<file path="src/rtl/ctrl_pipe.sv">
// Pipelined control unit: decodes the ID opcode and stages the control bundle through ID/EX,
// EX/MEM and MEM/WB, with load-use stall, branch flush, external freeze and halt drain.
module ctrl_pipe #(
  parameter int unsigned REG_W       = 4,
  parameter bit          R0_WR_BLOCK = 1'b0,
  parameter bit          LU_STALL_EN = 1'b1
) (
  input  logic             clk,
  input  logic             rst_n,
  input  logic             id_valid,
  input  logic [3:0]       id_opcode,
  input  logic [REG_W-1:0] id_rd,
  input  logic [REG_W-1:0] id_rs,
  input  logic [REG_W-1:0] id_rt,
  input  logic             flush,
  input  logic             ext_stall,
  output logic             id_stall,
  output logic [2:0]       ex_aluop,
  output logic             ex_alusrc,
  output logic             ex_shift,
  output logic             ex_modify,
  output logic             ex_mem,
  output logic [REG_W-1:0] ex_rd,
  output logic             mem_read,
  output logic             mem_write,
  output logic [REG_W-1:0] mem_rd,
  output logic             wb_regwrite,
  output logic             wb_memtoreg,
  output logic [REG_W-1:0] wb_rd,
  output logic             halted
);

  localparam logic [3:0] OpLw  = 4'b1000;
  localparam logic [3:0] OpSw  = 4'b1001;
  localparam logic [3:0] OpLlb = 4'b1010;
  localparam logic [3:0] OpLhb = 4'b1011;
  localparam logic [3:0] OpPcs = 4'b1110;
  localparam logic [3:0] OpHlt = 4'b1111;

  typedef struct packed {
    logic [2:0]       aluop;
    logic             alusrc;
    logic             shift;
    logic             modify;
    logic             mem;
    logic             memread;
    logic             memwrite;
    logic             regwrite;
    logic             memtoreg;
    logic             halt;
    logic [REG_W-1:0] rd;
  } ex_ctrl_t;

  typedef struct packed {
    logic             memread;
    logic             memwrite;
    logic             regwrite;
    logic             memtoreg;
    logic             halt;
    logic [REG_W-1:0] rd;
  } mem_ctrl_t;

  typedef struct packed {
    logic             regwrite;
    logic             memtoreg;
    logic             halt;
    logic [REG_W-1:0] rd;
  } wb_ctrl_t;

  typedef enum logic [1:0] {StRun, StDrain, StHalted} state_e;

  state_e    state_q, state_d;
  logic      ex_valid_q, ex_valid_d;
  logic      mem_valid_q, mem_valid_d;
  logic      wb_valid_q, wb_valid_d;
  ex_ctrl_t  ex_q, ex_d, dec;
  mem_ctrl_t mem_q, mem_d;
  wb_ctrl_t  wb_q, wb_d;

  logic             advance;
  logic             load_id;
  logic             use_src1;
  logic             use_src2;
  logic [REG_W-1:0] src1;
  logic [REG_W-1:0] src2;
  logic             hazard;

  always_comb begin
    dec       = '0;
    dec.rd    = id_rd;
    dec.aluop = id_opcode[2:0];
    case (id_opcode)
      OpLw: begin
        dec.aluop    = 3'b000;
        dec.memread  = 1'b1;
        dec.memtoreg = 1'b1;
        dec.alusrc   = 1'b1;
        dec.mem      = 1'b1;
        dec.regwrite = 1'b1;
      end
      OpSw: begin
        dec.aluop    = 3'b000;
        dec.memwrite = 1'b1;
        dec.alusrc   = 1'b1;
        dec.mem      = 1'b1;
      end
      OpLlb, OpLhb: begin
        dec.modify   = 1'b1;
        dec.regwrite = 1'b1;
      end
      OpPcs:   dec.regwrite = 1'b1;
      OpHlt:   dec.halt = 1'b1;
      default: begin
        // Arithmetic group; 0100-0110 take an immediate shift amount. B/BR fall through with no flags.
        if (!id_opcode[3]) begin
          dec.regwrite = 1'b1;
          dec.shift    = id_opcode[2] & ~(id_opcode[1] & id_opcode[0]);
        end
      end
    endcase
    if (R0_WR_BLOCK && (id_rd == '0)) begin
      dec.regwrite = 1'b0;
    end
  end

  // Source slots actually read by the ID instruction; unused slots must not raise a hazard.
  always_comb begin
    use_src1 = !id_opcode[3] || (id_opcode[3:2] == 2'b10);
    use_src2 = (!id_opcode[3] && (!id_opcode[2] || (id_opcode[1:0] == 2'b11)))
               || (id_opcode == OpSw);
    src1     = dec.modify ? id_rd : id_rs;
    src2     = dec.mem ? id_rd : id_rt;
    hazard   = (use_src1 && (src1 == ex_q.rd)) || (use_src2 && (src2 == ex_q.rd));
  end

  assign id_stall = LU_STALL_EN && id_valid && ex_valid_q && ex_q.memread && ex_q.regwrite
                    && hazard;

  assign advance = !ext_stall;
  assign load_id = id_valid && (state_q == StRun) && !flush && !id_stall;

  always_comb begin
    ex_valid_d  = ex_valid_q;
    ex_d        = ex_q;
    mem_valid_d = mem_valid_q;
    mem_d       = mem_q;
    wb_valid_d  = wb_valid_q;
    wb_d        = wb_q;
    if (advance) begin
      ex_valid_d  = load_id;
      ex_d        = load_id ? dec : '0;
      mem_valid_d = ex_valid_q;
      mem_d       = '{memread:  ex_q.memread,
                      memwrite: ex_q.memwrite,
                      regwrite: ex_q.regwrite,
                      memtoreg: ex_q.memtoreg,
                      halt:     ex_q.halt,
                      rd:       ex_q.rd};
      wb_valid_d  = mem_valid_q;
      wb_d        = '{regwrite: mem_q.regwrite,
                      memtoreg: mem_q.memtoreg,
                      halt:     mem_q.halt,
                      rd:       mem_q.rd};
    end
  end

  always_comb begin
    state_d = state_q;
    unique case (state_q)
      StRun:    if (advance && load_id && dec.halt) state_d = StDrain;
      StDrain:  if (advance && mem_valid_q && mem_q.halt) state_d = StHalted;
      StHalted: state_d = StHalted;
      default:  state_d = StRun;
    endcase
  end

  always_ff @(posedge clk or negedge rst_n) begin
    if (!rst_n) begin
      state_q     <= StRun;
      ex_valid_q  <= 1'b0;
      ex_q        <= '0;
      mem_valid_q <= 1'b0;
      mem_q       <= '0;
      wb_valid_q  <= 1'b0;
      wb_q        <= '0;
    end else begin
      state_q     <= state_d;
      ex_valid_q  <= ex_valid_d;
      ex_q        <= ex_d;
      mem_valid_q <= mem_valid_d;
      mem_q       <= mem_d;
      wb_valid_q  <= wb_valid_d;
      wb_q        <= wb_d;
    end
  end

  always_comb begin
    ex_aluop    = ex_valid_q ? ex_q.aluop : 3'b000;
    ex_alusrc   = ex_valid_q && ex_q.alusrc;
    ex_shift    = ex_valid_q && ex_q.shift;
    ex_modify   = ex_valid_q && ex_q.modify;
    ex_mem      = ex_valid_q && ex_q.mem;
    ex_rd       = ex_valid_q ? ex_q.rd : '0;
    mem_read    = mem_valid_q && mem_q.memread;
    mem_write   = mem_valid_q && mem_q.memwrite;
    mem_rd      = mem_valid_q ? mem_q.rd : '0;
    wb_regwrite = wb_valid_q && wb_q.regwrite;
    wb_memtoreg = wb_valid_q && wb_q.memtoreg;
    wb_rd       = wb_valid_q ? wb_q.rd : '0;
  end

  assign halted = (state_q == StHalted);

  // Once draining or halted, only bubbles may enter ID/EX.
  a_no_issue_after_hlt: assert property (@(posedge clk) disable iff (!rst_n)
    (state_q != StRun && !ext_stall) |=> !ex_valid_q);

  a_mem_rw_exclusive: assert property (@(posedge clk) disable iff (!rst_n)
    !(mem_read && mem_write));

endmodule

</file>
<file path="config.mk">
export PLATFORM = ihp-sg13g2
export DESIGN_NAME = ctrl_pipe
export DESIGN_NICKNAME = d
export VERILOG_FILES = /design/src/rtl/ctrl_pipe.sv
export SDC_FILE = /design/constraint.sdc
export NUM_CORES = 1
export LEC_CHECK = 0
export BUFFER_PORTS_ARGS = -buffer_cell sg13g2_buf_1
export CORE_ASPECT_RATIO = 1.75
export CORE_MARGIN = 25
export CORE_UTILIZATION = 50
export CTS_BUF_LIST = sg13g2_buf_4 sg13g2_buf_8
export DETAILED_ROUTE_END_ITERATION = 8
export PLACE_DENSITY = 0.84
export SYNTH_ARGS = -nofsm -noshare
export SYNTH_HDL_FRONTEND = slang
export SYNTH_SLANG_ARGS = --single-unit
</file>
<file path="constraint.sdc">
create_clock -name clk -period 3.4 [get_ports clk]
set_input_delay 0.68 -clock clk [delete_from_list [all_inputs] [get_ports clk]]
set_output_delay 0.68 -clock clk [all_outputs]
set_load 0.05 [all_outputs]
</file>
Word-level counts from Yosys, hierarchy flattened
Cells that the tools add are included.

Flip-flop bits (word level): 36. Bits of input ports: 21.

Equality and inequality tests: 14. Multiplexer cells: 20. Bitwise logic cells: 3. Reductions and logical operators: 38.

Operator list (count): $eq A4 B4 Y1 const B (6); $mux W4 (6); $logic_and A1 B1 Y1 (22); $mux W16 (1); $eq A4 B4 Y1 (2); $mux W1 (8); $eq A2 B2 Y1 const B (3); $pmux W2 S3 (1); $reduce_or A2 Y1 (3); $reduce_or A6 Y1 (1); $logic_not A1 Y1 (5); $logic_or A1 B1 Y1 (4); $mux W2 (2); $reduce_or A4 Y1 (1); $mux W3 (1); $and A1 B1 Y1 (2); $eq A2 B1 Y1 const B (1); $logic_not A2 Y1 (1); $ne A2 B1 Y1 const B (1); $ne A2 B2 Y1 const B (1); $pmux W1 S2 (1); $reduce_and A2 Y1 (1); $not A1 Y1 (1).

Longest topological paths before layout
Gate-level depths: netlist of run 1.

Depth in word-level cells: 14. Mapped depth: 9.

Worst setup path before layout of run 1
No wires, ideal clock.

Kind: input to output. From: input id_opcode[3]. To: output id_stall. Arrival: 1666 ps. Data required time: 2720 ps. Path slack: 1054 ps. Cell stages on the path: 9. Buffers on the path: 3. Cells stage by stage: buf_8 > nand3b_1 > buf_4 > mux2_1 > a22oi_1 > and4_1 > a22oi_1 > buf_4 > inv_1.

Longest elaborated chain between the ends: 8.

Ends and longest elaborated chain: from (decl) (line 11) `input logic [3:0] id_opcode,`; $eq A4 B4 Y1 (on tied branches) (line 92, 130); $reduce_or A2 Y1 (on tied branches); $mux W1 (line 92) `case (id_opcode)`; $mux W4 (on tied branches) (line 131, 132); $eq A4 B4 Y1 (line 133) `hazard = (use_src1 && (src1 == ex_q.rd)) || (use_src2 && (src2 == ex_q.rd));`; $logic_and A1 B1 Y1 (line 133); $logic_or A1 B1 Y1 * (line 133); $logic_and A1 B1 Y1 * (line 137) `&& hazard;`; to (decl) (line 17) `output logic id_stall,`.

Mark *: on every way between the ends. The rest lies on a longest branch, timed or not.

Worst setup path after layout of run 1
Same ends and word-level chain as after synthesis.

==> impl_results.md, run 1 <==
- Deepest clock path buffer count: 2
- Clock-pin slew on the worst setup and hold paths: 0.04 ns
- Tot GR Track Use: 5.59%
- RSZ-0062 raised after global routing: no
- GRT busiest layer: Metal2
- FF-to-FF path depth: 7
- Warnings, synthesis: 1
- Final period util: 79.6%
- Syn_nets: 224
- Post-DP HPWL: 5.47 mm
- WP data required: 2.72 ns
- Crit path time final: 2.71 ns
- Area grow syn2layout: 14.6%
- Design Power: 0.000759 W
- Share of layout cells above drive strength 1: 4.48%
- CTS resizes: 0
- Syn Inst Count: 203
- Commonest non-fill, non-tap cell in the layout: buf_1
- Slowest stage delay, CP: 0.21 ns
- Clock sink count: 33
- Critical path type: primary input to primary output
- Antenna viol nets, final: 0
- Vias/cell: 5.96
- Metal3 track utilization from global routing: 6.92%
- Routability Congestion: 0.522
- Core area: 6500 um2
- Terminus of the critical flop-to-flop path: ex_q[10]
- Hold-fix buffers, CTS: 0
- Final hold slack: 0.291 ns
- DR WL/cell: 24.8 um
- Highest-delay cell along the critical path: buf_1
- CTS tree: built
- Reg2reg start: ex_q[2]
- 1st-pass router iterations: 4
- Static Leak: 178 nW
- Hold WC Path Type: flop to flop
- Max-fanout violation count: 0
- Tap cells: 0
- Worst setup EP type: primary output
- Fillers: 370
- Grt ovf: 0
- Startpoint class of the critical path: primary input
- # Post-CTS Setup Buffers: 0
- Global-route wire length before repair: 10.8 mm
- Seq cells post-synth: 33
- Critical path's most frequent cell: buf_1
- CTS H-tree depth: 3
- Port Buffer Count: 45
- Initial Util: 52.1%
- Core Rows: 28
- Root Buffer: buf_4
- Max VDD drop: 0.000832 V
- CTS buffer count: 9
- Metal2 Use GR: 16.3%
- Hold path depth: 2
- Final WL: 6.65 mm
- Clk_skew: 0.00668 ns
- Hold EP: ex_q[4]
- GRT Metal4 Usage: 0.234%
- R2R setup slack: 1.97 ns
- Vias: 1598
- Clock latency on the worst-skew pair: 0.22 ns
- Vias in the first global route: 1596
- Nets: 284
- DRC: 0
- Max Slew Vio Count: 0
- Outcome: complete, no violations
- Total negative slack: 0 ns
- Seq/Total Area, Yosys: 47.7%
- Max cap viols: 0
- Cell Chain, Critical Path: buf_1 > buf_1 > nand2b_2 > nor2_1 > mux2_1 > nor4_2 > a22oi_1 > inv_1 > buf_1
- Share of the core filled with cells: 59.7%
- PD cells: 195 nW/um2
- Antenna violations before repair: 0
- Final setup viols: 0
- Die Span Y: 159 um
- Post-Syn Area per Cell: 16.7 um2
- Synth unique cells: 29
- Commonest cells after routing, fill and taps aside: buf_1 (60), and2_1 (37), dfrbpq_1 (33)
- FMAX: 0.370 GHz
- Maximum number of pins on one net before global-route repair: 9
- Ant. Diodes: 0
- Worst endpoint data arrival time: 2.03 ns
- Initial DRC count: 119
- Worst-path maximum fanout: 7
- Die area: 17800 um2
- Min-Delay Startpoint: ex_q[4]
- Die Wd: 112 um
- Slew headroom: 88.9%
- Netlist Area Pre-Place: 3390 um2
- Count of final hold-check violations: 0
- Worst slew pin tran: 0.279 ns
- Ports: 46
[routing by layer]
metal	routed length, um	up-vias	part of all wire (%)
Metal1	-	849	-
Metal2	3730	695	56
Metal3	2510	52	38
Metal4	400	2	6.0
Metal5	0	-	0
[cells in the mapped netlist]
library cell  instances  share of area [%]
and2_1               37                9.9
dfrbpq_1             33                 48
a21o_1               17                6.4
mux2_1               17                9.1
o21ai_1              14                3.7
inv_1                13                2.1
nand2_1              10                2.1
buf_1                 8                1.7
nand3_1               8                2.1
nor2_1                8                1.7
a22oi_1               4                1.3
nor2b_1               4                1.1
nor3_1                4                1.1
a221oi_1              3                1.3
nand2b_1              3               0.80
a21oi_1               2               0.54
and3_1                2               0.75
and4_1                2               0.86
buf_4                 2               0.86
nand3b_1              2               0.75
or2_1                 2               0.54
buf_8                 1               0.70
nand2b_2              1               0.43
nand4_1               1               0.32
nor2b_2               1               0.37
nor4_1                1               0.32
nor4_2                1               0.64
or3_1                 1               0.37
xor2_1                1               0.43
[through the flow]
| step | worst slack [ns] | cells | instance area, um2 |
|---|---|---|---|
| after floorplan | 1.05 | 203 | 3390 |
| after global placement | 0.744 | 252 | 3710 |
| after detailed placement | 0.691 | 252 | 3710 |
| after CTS | 0.693 | 268 | 3880 |
| after global routing | 0.553 | 268 | 3880 |
| final | 0.694 | 268 | 3880 |
[logic make-up after synthesis]
kind of cell              share of synthesized area [%]
and+or+nand+nor                                    24.2
AOI/OAI and AO/OA                                  13.2
DFF                                                47.7
buffers and inverters                              5.35
muxes                                              9.10
xor gates and xnor gates                          0.428
[power by group]
part | switching (W) | internal, W
sequential | 0.0000000480 | 0.000522
clock | 0.0000928 | 0.000103
combinational | 0.0000242 | 0.0000163
[worst max path at each step]
| stage | startpoint | end | cells after the start |
|---|---|---|---|
| 2_1_floorplan | id_opcode[3] | id_stall | 9 |
| 3_3_place_gp | id_opcode[3] | id_stall | 9 |
| 3_5_place_dp | id_opcode[3] | id_stall | 9 |
| 4_1_cts | id_opcode[3] | id_stall | 9 |
| 5_1_grt | id_opcode[3] | id_stall | 9 |
| 6_report | id_opcode[3] | id_stall | 9 |
[cell type report]
type	instances	area, um2	area share, %
flip-flops and latches	33	1620	41.6
multi-input cells	146	1590	41.0
repair buffers	60	435	11.2
clock buffers	9	131	3.36
inverters	13	70.8	1.82
clock inverters	7	38.1	0.981
[worst max-delay path, delay by kind of cell]
kind / cells / cell delay (ns)
simple gates: 3 / 0.43
compound gates: 1 / 0.19
buf+inv: 4 / 0.52
mux: 1 / 0.20
[registers in the layout, summed over array words and instances (netlist names)]
register     flops
state_q          2
ex_q            14
ex_valid_q       1
wb_valid_q       1
mem_q            8
mem_valid_q      1
wb_q             6
Note: power is estimated with default switching activity, not from simulation.
==> run 2, diff against run 1 <==
==> constraint.sdc (replaced) <==
create_clock -name clk -period 2.6 [get_ports clk]
set_input_delay 0.52 -clock clk [delete_from_list [all_inputs] [get_ports clk]]
set_output_delay 0.52 -clock clk [all_outputs]
set_load 0.05 [all_outputs]
==> run 2 against run 1 <==
Against the previous run: non-clock buffer count is 1 higher; worst hold slack gained 0.0052 ns; count of clock-buffer cells in the layout is the same; cell count is 0.37% higher; clock power increased by 28%; die area is the same; largest power group unchanged; utilization grew 0.11 points; first-iteration DRC count shrank 29%; via count is 0.13% higher; critical path type unchanged.
==> impl_results.md, run 2 (synthesized netlist as in run 1, its figures left out) <==
- Slew headroom: 87.4%
- Vias in the first global route: 1561
- Highest-delay cell along the critical path: nand3b_1
- Maximum number of pins on one net before global-route repair: 9
- Clock latency on the worst-skew pair: 0.21 ns
- Count of final hold-check violations: 0
- Vias/cell: 5.95
- Top Registers: ex_q (14), mem_q (8), wb_q (6)
- Post-DP Area: 3720 um2
- Clock sink count: 33
- FF-to-FF path depth: 8
- Worst-path maximum fanout: 8
- WP data required: 2.08 ns
- Routability Congestion: 0.520
- Hold path depth: 2
- PD cells: 254 nW/um2
- 1st-pass router iterations: 4
- CTS resizes: 0
- CTS tree: built
- Slowest stage delay, CP: 0.32 ns
- Post-DP HPWL: 5.69 mm
- DR WL/cell: 25.0 um
- Reg2reg start: ex_q[2]
- Die area: 17800 um2
- Final setup viols: 0
- Die Span Y: 159 um
- Critical path type: primary input to primary output
- Antenna viol nets, final: 0
- Core area: 6500 um2
- Static Leak: 177 nW
- Tot GR Track Use: 5.47%
- Core Rows: 28
- Deepest clock path buffer count: 2
- Vias: 1600
- Hold EP: mem_q[2]
- Max cap viols: 0
- Reg with most FFs: ex_q
- Nets: 285
- Grt ovf: 0
- Worst endpoint data arrival time: 1.78 ns
- Total negative slack: 0 ns
- DRC: 0
- Area grow syn2layout: 14.8%
- Max reg flops: 14
- Clock-pin slew on the worst setup and hold paths: 0.04 ns
- Terminus of the critical flop-to-flop path: ex_q[0]
- Commonest cells after routing, fill and taps aside: buf_1 (61), and2_1 (37), dfrbpq_1 (33)
- Min-Delay Startpoint: mem_q[2]
- Global-route wire length before repair: 10.4 mm
- Max Slew Vio Count: 0
- CTS H-tree depth: 3
- Ports: 46
- Ant. Diodes: 0
- Worst setup EP type: primary output
- Clk_skew: 0.00277 ns
- FMAX: 0.434 GHz
- Cell Chain, Critical Path: buf_1 > nand3b_1 > mux2_1 > a22oi_1 > and4_1 > a22oi_1 > inv_1 > buf_1
- Hold-fix buffers, CTS: 0
- Outcome: complete, no violations
- Initial Util: 52.1%
- Share of the core filled with cells: 59.8%
- Port Buffer Count: 45
- Worst slew pin tran: 0.316 ns
- RSZ-0062 raised after global routing: no
- Initial DRC count: 84
- Crit path time final: 2.30 ns
- CTS buffer count: 9
- Root Buffer: buf_4
- Commonest non-fill, non-tap cell in the layout: buf_1
- Antenna violations before repair: 0
- Tap cells: 0
- Max-fanout violation count: 0
- # Post-CTS Setup Buffers: 0
- Die Wd: 112 um
- Post-route cell area: 3890 um2
- Max VDD drop: 0.00260 V
- Share of layout cells above drive strength 1: 4.46%
- Final WL: 6.73 mm
- Hold WC Path Type: flop to flop
- Startpoint class of the critical path: primary input
- R2R setup slack: 1.11 ns
- Final period util: 88.6%
run 2: area by class of cell:
class                      count  area [um2]
multi-input combinational    146        1590
inverter                      13        70.8
timing repair buffer          61         443
clock buffer                   9         131
sequential                    33        1620
clock inverter                 7        38.1
fill                         366        2610
run 2: metrics by stage:
step	total power [W]	setup WS (ns)	hold WS, ns	std cells
after floorplan	0.000722	0.574	0.268	203
after global placement	0.000742	0.367	0.281	253
after detailed placement	0.000744	0.294	0.287	253
after CTS	0.000993	0.291	0.298	269
after global routing	0.00102	0.166	0.320	269
final	0.000987	0.295	0.296	269
run 2: report_power, final:
group / internal [W] / switching (W)
Combinational: 0.0000214 / 0.0000320
Sequential: 0.000683 / 0.0000000619
Clock: 0.000135 / 0.000116
Total: 0.000839 / 0.000148
run 2: how the worst max path moves through the flow:
| stage | start | slack, ns | end | cells after the start |
|---|---|---|---|---|
| floorplan | id_opcode[3] | 0.57 | id_stall | 9 |
| global route | id_opcode[3] | 0.17 | id_stall | 9 |
| finish | id_opcode[2] | 0.30 | id_stall | 8 |
| global placement | id_opcode[3] | 0.37 | id_stall | 9 |
| CTS | id_opcode[2] | 0.29 | id_stall | 8 |
| detailed placement | id_opcode[2] | 0.29 | id_stall | 8 |
run 2: per-layer routing:
| metal | vias up | GRT usage, % | wire [um] |
|---|---|---|---|
| Metal5 | - | 0 | 0 |
| Metal4 | 0 | 0.312 | 323 |
| Metal3 | 60 | 6.70 | 2530 |
| Metal2 | 693 | 15.9 | 3880 |
| Metal1 | 847 | - | - |
run 2: worst max-delay path, delay by kind of cell:
family	cells	cell delay [ns]
compound gates	2	0.18
buf+inv	3	0.38
mux	1	0.21
simple gates	2	0.49
==> run 3, diff against run 2 <==
--- a/config.mk
+++ b/config.mk
@@ -11,7 +11,7 @@
 export CORE_UTILIZATION = 50
 export CTS_BUF_LIST = sg13g2_buf_4 sg13g2_buf_8
 export DETAILED_ROUTE_END_ITERATION = 8
-export PLACE_DENSITY = 0.84
+export PLACE_DENSITY = 0.87
 export SYNTH_ARGS = -nofsm -noshare
 export SYNTH_HDL_FRONTEND = slang
 export SYNTH_SLANG_ARGS = --single-unit
==> constraint.sdc (replaced) <==
create_clock -name clk -period 2 [get_ports clk]
set_input_delay 0.4 -clock clk [delete_from_list [all_inputs] [get_ports clk]]
set_output_delay 0.4 -clock clk [all_outputs]
set_load 0.05 [all_outputs]
==> run 3 against run 2 <==
Against the previous run: combinational power increased by 34%; sequential power increased by 30%; cell count grew 1.1%; first-iteration DRC count rose by 15%; non-clock buffer count up 3; flip-flop and latch count did not move; setup slack worse by 0.17 ns; clock skew rose by 0.0011 ns; sequential share of layout area shrank 0.55 points; register-to-register slack got worse by 0.57 ns; via count hardly changed; worst hold slack got worse by 0.0045 ns; largest cell class unchanged; highest routed layer unchanged.
==> impl_results.md, run 3 (synthesized netlist as in run 1, its figures left out) <==
- Hold-fix buffers, CTS: 0
- Post-DP HPWL: 5.50 mm
- DRC: 0
- 1st-pass router iterations: 4
- CTS tree: built
- Commonest non-fill, non-tap cell in the layout: buf_1
- Crit path time final: 1.88 ns
- WP data required: 1.60 ns
- Vias: 1599
- DR WL/cell: 24.2 um
- Core Rows: 28
- Worst endpoint data arrival time: 1.48 ns
- Grt ovf: 0
- Fillers: 367
- Final period util: 93.9%
- Reg with most FFs: ex_q
- Worst setup EP type: primary output
- Commonest cells after routing, fill and taps aside: buf_1 (60), and2_1 (37), dfrbpq_1 (33)
- Post-DP Area: 3750 um2
- Highest-delay cell along the critical path: nor4_2
- Non-filler cells, final: 272
- Final setup viols: 0
- Port Buffer Count: 45
- Slew headroom: 89.4%
- Die Span Y: 159 um
- Global-route wire length before repair: 10.4 mm
- Outcome: complete, no violations
- Ant. Diodes: 0
- Cell Chain, Critical Path: buf_1 > buf_2 > nand2_1 > a221oi_1 > o21ai_1 > nor4_2 > a22oi_1 > inv_1 > buf_8
- Max reg flops: 14
- CTS H-tree depth: 3
- Die Wd: 112 um
- Core area: 6500 um2
- Hold WC Path Type: flop to flop
- Ports: 46
- CTS buffer count: 9
- Worst-path maximum fanout: 7
- FMAX: 0.532 GHz
- Top Registers: ex_q (14), mem_q (8), wb_q (6)
- Tot GR Track Use: 5.40%
- Vias/cell: 5.88
- Maximum number of pins on one net before global-route repair: 9
- Max Slew Vio Count: 0
- Antenna viol nets, final: 0
- Vias in the first global route: 1550
- Setup ws final: 0.122 ns
- Worst slack at placement: 0.0448 ns
- Tap cells: 0
- Deepest clock path buffer count: 2
- Final WL: 6.57 mm
- Root Buffer: buf_4
- Critical path type: primary input to primary output
- Slowest stage delay, CP: 0.18 ns
- Share of layout cells above drive strength 1: 6.25%
- Nets: 288
- Static Leak: 173 nW
- Post-route cell area: 3940 um2
- Area occupied by registers: 1620 um2
- Total negative slack: 0 ns
- Startpoint class of the critical path: primary input
- Count of final hold-check violations: 0
- Routability Congestion: 0.523
- Multi-input logic area: 1590 um2
- Max-fanout violation count: 0
- RSZ-0062 raised after global routing: no
- Clk_skew: 0.00384 ns
- Dpl cells: 255
- Clock-pin slew on the worst setup and hold paths: 0.04 ns
- Area grow syn2layout: 16.3%
- Initial DRC count: 97
- Clock sink count: 33
- Max cap viols: 0
- Antenna violations before repair: 0
- Initial Util: 52.1%
- Die area: 17800 um2
- Max VDD drop: 0.00117 V
- Worst slew pin tran: 0.267 ns
- Clock latency on the worst-skew pair: 0.22 ns
- PD cells: 325 nW/um2
## run 3: repair_timing
action	4_1_cts	5_1_grt
setup buffers	0	1
resized for setup	0	2
endpoints found under the hold margin	0	0
endpoints found under the setup margin	0	1
## run 3: where the power goes
group	internal (W)	switching (W)	total [W]
logic	0.0000295	0.0000421	0.0000716
clock network	0.000175	0.000148	0.000323
registers	0.000888	0.0000000785	0.000888
total	0.00109	0.000190	0.00128
## run 3: worst paths after layout
| path | from | end | slack (ns) | depth (start not counted) |
|---|---|---|---|---|
| setup / recovery | id_opcode[1] | id_stall | 0.12 | 9 |
| hold / removal | ex_q[4] | ex_q[4] | 0.29 | 2 |
| setup reg to reg | ex_q[2] | ex_q[11] | 0.54 | 8 |
| hold reg to reg | ex_q[4] | ex_q[4] | 0.29 | 2 |
| max in group asynchronous | rst_n | ex_q[15] | 1.07 | 3 |
| min in group asynchronous | rst_n | state_q[1] | 0.48 | 1 |
## run 3: through the flow
step / utilization, % / power (W) / hold slack (ns)
2_1_floorplan: - / 0.000939 / 0.268
3_3_place_gp: 57.7 / 0.000966 / 0.279
3_5_place_dp: 57.7 / 0.000968 / 0.282
4_1_cts: 60.3 / 0.00129 / 0.294
5_1_grt: 60.6 / 0.00133 / 0.318
6_report: 60.6 / 0.00128 / 0.292
## run 3: routing by layer
| layer | routed length, um | GRT usage [%] | part of all wire [%] |
|---|---|---|---|
| Metal5 | 0 | 0 | 0 |
| Metal4 | 103 | 0 | 1.6 |
| Metal2 | 3890 | 15.4 | 59 |
| Metal3 | 2570 | 7.09 | 39 |
## run 3: cell type report
type,count,share of cell area (%)
sequential,33,41.0
multi-input combinational,146,40.5
timing repair buffer,64,12.5
clock buffer,9,3.31
inverter,13,1.79
clock inverter,7,0.966
## run 3: worst max-delay path: cells and delay by family
kind	cells	cell delay, ns
buffers and inverters	4	0.44
AOI/OAI and AO/OA	3	0.37
and+or+nand+nor	2	0.25
